File: config.mk
export PLATFORM = ihp-sg13g2
export DESIGN_NAME = pipe_hazard_ctrl
export DESIGN_NICKNAME = d
export VERILOG_FILES = /design/src/rtl/pipe_hazard_ctrl_pkg.sv /design/src/rtl/pipe_hazard_ctrl_sat_counter.sv /design/src/rtl/pipe_hazard_ctrl.sv
export SDC_FILE = /design/constraint.sdc
export NUM_CORES = 1
export LEC_CHECK = 0
export BUFFER_PORTS_ARGS = -buffer_cell sg13g2_buf_2
export CAP_MARGIN = 40
export CORE_UTILIZATION = 51
export CTS_CLUSTER_SIZE = 5
export DETAILED_ROUTE_END_ITERATION = 10
export GPL_ROUTABILITY_DRIVEN = 1
export GPL_TIMING_DRIVEN = 0
export PLACE_DENSITY = 0.78
export RECOVER_POWER = 100
export SKIP_CTS_REPAIR_TIMING = 1
export SLEW_MARGIN = 25
export SYNTH_ARGS = -nofsm -noshare
export SYNTH_HDL_FRONTEND = slang
export SYNTH_SLANG_ARGS = --single-unit
export TNS_END_PERCENT = 30
File: constraint.sdc
create_clock -name CLK -period 1.3 [get_ports CLK]
set_input_delay 0.195 -clock CLK [delete_from_list [all_inputs] [get_ports CLK]]
set_output_delay 0.195 -clock CLK [all_outputs]
set_load 0.01 [all_outputs]
File: src/rtl/pipe_hazard_ctrl_pkg.sv
// Shared definitions for the pipeline stall/flush sequencer.
package pipe_hazard_ctrl_pkg;

    // Sequencer state encoding.
    typedef enum logic [1:0] {
        ST_INIT     = 2'd0,
        ST_RUN      = 2'd1,
        ST_MEM_WAIT = 2'd2,
        ST_FAULT    = 2'd3
    } state_t;

    // Register $zero never carries a real dependency.
    localparam logic [4:0] REG_ZERO = 5'd0;

    // True when the instruction in ID reads the destination of the load in EX.
    function automatic logic load_use_hit(
        input logic       mem_read,
        input logic [4:0] ex_rt,
        input logic [4:0] id_rs,
        input logic [4:0] id_rt
    );
        return mem_read && (ex_rt != REG_ZERO) && ((ex_rt == id_rs) || (ex_rt == id_rt));
    endfunction

endpackage

File: src/rtl/pipe_hazard_ctrl_sat_counter.sv
// Saturating event counter: sticks at all-ones instead of wrapping.
module sat_counter #(
    parameter int W = 16
) (
    input  logic         CLK,
    input  logic         RST,
    input  logic         inc,
    output logic [W-1:0] count
);

    logic [W-1:0] count_reg;

    // Count up on inc until all-ones, then hold.
    always_ff @(posedge CLK) begin
        if (RST) begin
            count_reg <= '0;
        end else if (inc && (count_reg != {W{1'b1}})) begin
            count_reg <= count_reg + 1'b1;
        end
    end

    assign count = count_reg;

endmodule

File: src/rtl/pipe_hazard_ctrl.sv
// Stall/flush sequencer for the 5-stage pipeline registers. Control outputs
// are decoded combinationally from state and current inputs so they act on
// the pipeline registers at the same clock edge.
module pipe_hazard_ctrl
    import pipe_hazard_ctrl_pkg::*;
#(
    parameter int INIT_CYCLES = 4,
    parameter int MEM_TIMEOUT = 64,
    parameter int CNT_W       = 16
) (
    input  logic             CLK,
    input  logic             RST,
    input  logic             ID_EX_MemRead,
    input  logic [4:0]       ID_EX_RegisterRt,
    input  logic [4:0]       IF_ID_RegisterRs,
    input  logic [4:0]       IF_ID_RegisterRt,
    input  logic             BranchTaken,
    input  logic             dmem_req,
    input  logic             dmem_ready,
    output logic             PCWrite,
    output logic             IF_ID_Write,
    output logic             IF_ID_Flush,
    output logic             ID_EX_Flush,
    output logic             Pipe_Hold,
    output logic             fault,
    output logic [CNT_W-1:0] stall_cnt,
    output logic [CNT_W-1:0] flush_cnt
);

    state_t     state_reg;
    logic [7:0] wait_cnt_reg;
    logic       fault_reg;

    logic mem_wait;
    logic load_use;
    logic active;
    logic stall_inc;
    logic flush_inc;

    assign mem_wait = dmem_req && !dmem_ready;
    assign load_use = load_use_hit(ID_EX_MemRead, ID_EX_RegisterRt,
                                   IF_ID_RegisterRs, IF_ID_RegisterRt);
    assign active   = (state_reg == ST_RUN) || (state_reg == ST_MEM_WAIT);

    // Memory wait outranks branch, branch outranks load-use; at most one
    // counter event per cycle, none outside RUN/MEM_WAIT.
    assign stall_inc = active && (mem_wait || (!BranchTaken && load_use));
    assign flush_inc = active && !mem_wait && BranchTaken;

    // Decode pipeline-register controls from state and current hazards.
    always_comb begin
        PCWrite     = 1'b1;
        IF_ID_Write = 1'b1;
        IF_ID_Flush = 1'b0;
        ID_EX_Flush = 1'b0;
        Pipe_Hold   = 1'b0;
        case (state_reg)
            ST_INIT: begin
                PCWrite     = 1'b0;
                IF_ID_Flush = 1'b1;
                ID_EX_Flush = 1'b1;
            end
            ST_RUN, ST_MEM_WAIT: begin
                if (mem_wait) begin
                    PCWrite     = 1'b0;
                    IF_ID_Write = 1'b0;
                    Pipe_Hold   = 1'b1;
                end else if (BranchTaken) begin
                    IF_ID_Flush = 1'b1;
                    ID_EX_Flush = 1'b1;
                end else if (load_use) begin
                    PCWrite     = 1'b0;
                    IF_ID_Write = 1'b0;
                    ID_EX_Flush = 1'b1;
                end
            end
            ST_FAULT: begin
                PCWrite     = 1'b0;
                IF_ID_Write = 1'b0;
                ID_EX_Flush = 1'b1;
                Pipe_Hold   = 1'b1;
            end
            default: ;
        endcase
    end

    // Sequencer: purge countdown, memory-wait timeout, sticky fault.
    always_ff @(posedge CLK) begin
        if (RST) begin
            state_reg    <= ST_INIT;
            wait_cnt_reg <= 8'(INIT_CYCLES - 1);
            fault_reg    <= 1'b0;
        end else begin
            case (state_reg)
                ST_INIT: begin
                    if (wait_cnt_reg == 8'd0) begin
                        state_reg <= ST_RUN;
                    end else begin
                        wait_cnt_reg <= wait_cnt_reg - 8'd1;
                    end
                end
                ST_RUN, ST_MEM_WAIT: begin
                    if (mem_wait) begin
                        if (state_reg == ST_RUN) begin
                            state_reg    <= ST_MEM_WAIT;
                            wait_cnt_reg <= 8'd1;
                        end else if (wait_cnt_reg == 8'(MEM_TIMEOUT - 1)) begin
                            state_reg <= ST_FAULT;
                            fault_reg <= 1'b1;
                        end else begin
                            wait_cnt_reg <= wait_cnt_reg + 8'd1;
                        end
                    end else begin
                        // Ready, or request withdrawn: the access is over.
                        state_reg <= ST_RUN;
                    end
                end
                ST_FAULT: ;
                default: state_reg <= ST_INIT;
            endcase
        end
    end

    assign fault = fault_reg;

    sat_counter #(.W(CNT_W)) u_stall_cnt (
        .CLK   (CLK),
        .RST   (RST),
        .inc   (stall_inc),
        .count (stall_cnt)
    );

    sat_counter #(.W(CNT_W)) u_flush_cnt (
        .CLK   (CLK),
        .RST   (RST),
        .inc   (flush_inc),
        .count (flush_cnt)
    );

endmodule

==> impl_metrics.sql <==
INSERT INTO impl_metrics (metric_group, metric, value, unit) VALUES
('clocking', 'cts-buffers-inserted', '9', ''),
('detailed_routing', 'drc_errors', '0', ''),
('timing', 'final_report_max_slew_violation_count', '0', ''),
('worst_hold_path', 'hold_start', 'RST', ''),
('outcome', 'failed_checks', 'setup timing', ''),
('detailed_routing', 'wl_metal4', '791', 'um'),
('timing', 'setup_violators_final', '13', ''),
('detailed_routing', 'drt-wirelength-per-cell', '22.8', 'um'),
('worst_setup_path', 'ff2ff_path_depth', '10', ''),
('pwr', 'cellPowerDensity', '518', 'nW/um^2'),
('worst_hold_path', 'hold_path_class', 'in2reg', ''),
('detailed_routing', 'metal3_wirelength', '4.31', 'mm'),
('detailed_routing', 'detailroute.via_count', '2988', ''),
('timing', 'tightest_slew', '0.259', 'ns'),
('timing', 'final.setup.worst_slack', '-0.143', 'ns'),
('timing', 'report.final.hold_viol_count', '0', ''),
('timing', 'fin_worst_hold_slack', '0.216', 'ns'),
('logic_synthesis', 'synthDistinctLibCells', '29', ''),
('die', 'dieWidth', '135', 'um'),
('timing', 'timing.final.crit_period', '1.44', 'ns'),
('clocking', 'cts_tree', 'done', ''),
('worst_setup_path', 'r2r_start', 'wait_cnt_reg[2]$_SDFFE_PP0P_', ''),
('timing', 'rsz_0062_raised_after_global_routing', 'true', ''),
('logic_synthesis', 'ys_seq_elements', '43', ''),
('timing', 'fmax', '0.693', 'GHz'),
('timing', 'fin_crit_sh', '1.11', ''),
('detailed_routing', 'antenna_left', '0', ''),
('cells_and_area', 'antennaDiodeCount', '0', ''),
('worst_setup_path', 'timing.critical_path.to_type', 'register', ''),
('global_routing', 'grt_antenna_before_repair', '0', ''),
('worst_setup_path', 'timing.critical_path.from_type', 'register', ''),
('detailed_routing', 'metal2_length', '6.49', 'mm'),
('detailed_routing', 'drt-vias-per-instance', '5.88', ''),
('global_routing', 'grt-ovfl-total', '0', ''),
('pwr', 'finalPower', '3.49', 'mW'),
('logic_synthesis', 'synth_sequential_area_ratio', '0.414', ''),
('place', 'place.gp.congestion', '0.490', ''),
('die', 'initial_utilization', '0.521', ''),
('clocking', 'clock_path_buffers', '2', ''),
('detailed_routing', 'highest-signal-layer', 'Metal5', ''),
('timing', 'maxSlewHeadroom', '0.897', ''),
('die', 'well_tap_count', '0', ''),
('global_routing', 'grt_pass1_vias', '2780', ''),
('die', 'die_area', '18200', 'um^2'),
('worst_setup_path', 'worst_setup_sp', 'wait_cnt_reg[2]$_SDFFE_PP0P_', ''),
('worst_setup_path', 'setup.worst_path.class', 'reg2reg', ''),
('logic_synthesis', 'yosys_warnings', '1', ''),
('pwr', 'ir_worst_vdd', '10.2', 'mV'),
('clocking', 'htree_levels', '3', ''),
('run', 'timing.max_cap.violations', '0', ''),
('cells_and_area', 'drive_gt1_frac', '0.232', ''),
('clocking', 'clkSlewWorstSetupHoldPaths', '0.05', 'ns'),
('cells_and_area', 'finish.net_count', '526', ''),
('place', 'port_buffers', '57', ''),
('detailed_routing', 'total_iterations_of_the_first_detailed_routing_run', '5', ''),
('global_routing', 'wire_length_of_the_first_global_routing_pass', '17.1', 'mm'),
('worst_hold_path', 'hold-path-cell-count', '3', ''),
('logic_synthesis', 'post-synth-top-area-fraction', '0.414', ''),
('outcome', 'outcome', 'finished, violations left', ''),
('timing', 'max_fanout_violation_count', '0', ''),
('timing', 'fin_worst_skew', '0.0101', 'ns'),
('logic_synthesis', 'postSynthAreaPerCell', '14.8', 'um^2'),
('worst_hold_path', 'worstHoldEndpoint', 'u_stall_cnt.count[14]$_SDFFE_PP0P_', ''),
('logic_synthesis', 'netlist_instances', '344', ''),
('global_routing', 'grt_start_max_net_pins', '9', ''),
('logic_synthesis', 'synth.area.top_cells', 'dfrbpq_1, nor2_1, xor2_1', ''),
('global_routing', 'grtUsageTotal', '0.0832', ''),
('logic_synthesis', 'syn-cell-area', '5090', 'um^2'),
('detailed_routing', 'detailedRoute.firstIterationViolations', '298', ''),
('pwr', 'power.leakage', '223', 'nW'),
('die', 'rows', '26', '');
kinds of logic after synthesis:
group                  share of synthesized area
AO/OA/AOI/OAI                              0.122
XOR/XNOR                                  0.0827
buffers and inverters                     0.0563
flip-flops                                 0.414
multiplexers                              0.0321
other                                    0.00143
AND/OR/NAND/NOR                            0.292
worst max path at each step:
| stage | endpoint | cells after the start |
|---|---|---|
| finish | wait_cnt_reg[5]$_SDFFE_PP0P_ | 10 |
| global route | wait_cnt_reg[5]$_SDFFE_PP0P_ | 10 |
| CTS | wait_cnt_reg[6]$_SDFFE_PP0P_ | 11 |
| detailed placement | wait_cnt_reg[6]$_SDFFE_PP0P_ | 11 |
| global placement | u_stall_cnt.count[13]$_SDFFE_PP0P_ | 8 |
| floorplan | u_stall_cnt.count[13]$_SDFFE_PP0P_ | 7 |
worst max-delay path, cell delays in order (launching register included):
cell	delay [ns]
dfrbpq_2	0.21
buf_8	0.08
and4_1	0.18
buf_8	0.08
nand4_1	0.13
a22oi_1	0.19
nor2_2	0.10
buf_1	0.09
buf_1	0.07
a21o_1	0.11
a21oi_1	0.07
metrics by stage:
stage	area (um^2)	utilization	setup WS [ns]	instances	TNS [ns]
2_1_floorplan	5390	-	0.00598	386	0
3_3_place_gp	5910	0.605	-0.303	443	-4.73
3_5_place_dp	6020	0.616	-0.447	458	-8.62
4_1_cts	6180	0.633	-0.486	472	-7.60
5_1_grt	6740	0.690	-0.232	508	-3.27
6_report	6740	0.690	-0.143	508	-1.16
Yosys cell counts, drive strengths merged:
cell type and number:
buf 18, a21o 7, tiehi 1, nand4 15
xor2 20, or2 4, nand2b 4, nor2 44
and3 5, dfrbpq 43, or4 1, a21oi 28
and4 9, o21ai 16, nor2b 13, inv 21
nand3b 1, and2 11, mux2 9, a22oi 8
a221oi 3, nand2 13, nor4 6, nor3 18
nand3 17, xnor2 9
power breakdown:
part / internal [mW] / switching [mW]
combinational: 0.456 / 0.480
sequential: 1.91 / 0.0671
clock: 0.266 / 0.313
total: 2.63 / 0.860
cell type report:
class	instances	area [um^2]
Clock inverter	5	27.2
Inverter	21	114
Tie cell	43	312
Clock buffer	9	131
Timing Repair Buffer	110	1040
Sequential cell	43	2130
Multi-Input combinational cell	261	2800
Fill cell	499	3020
Buffer	16	191
per-layer routing:
metal   track usage  vias up
Metal5            0        -
Metal4     0.000782        4
Metal3        0.117      151
Metal2        0.229     1313
Metal1            -     1520
(Power assumes the default switching activity.)
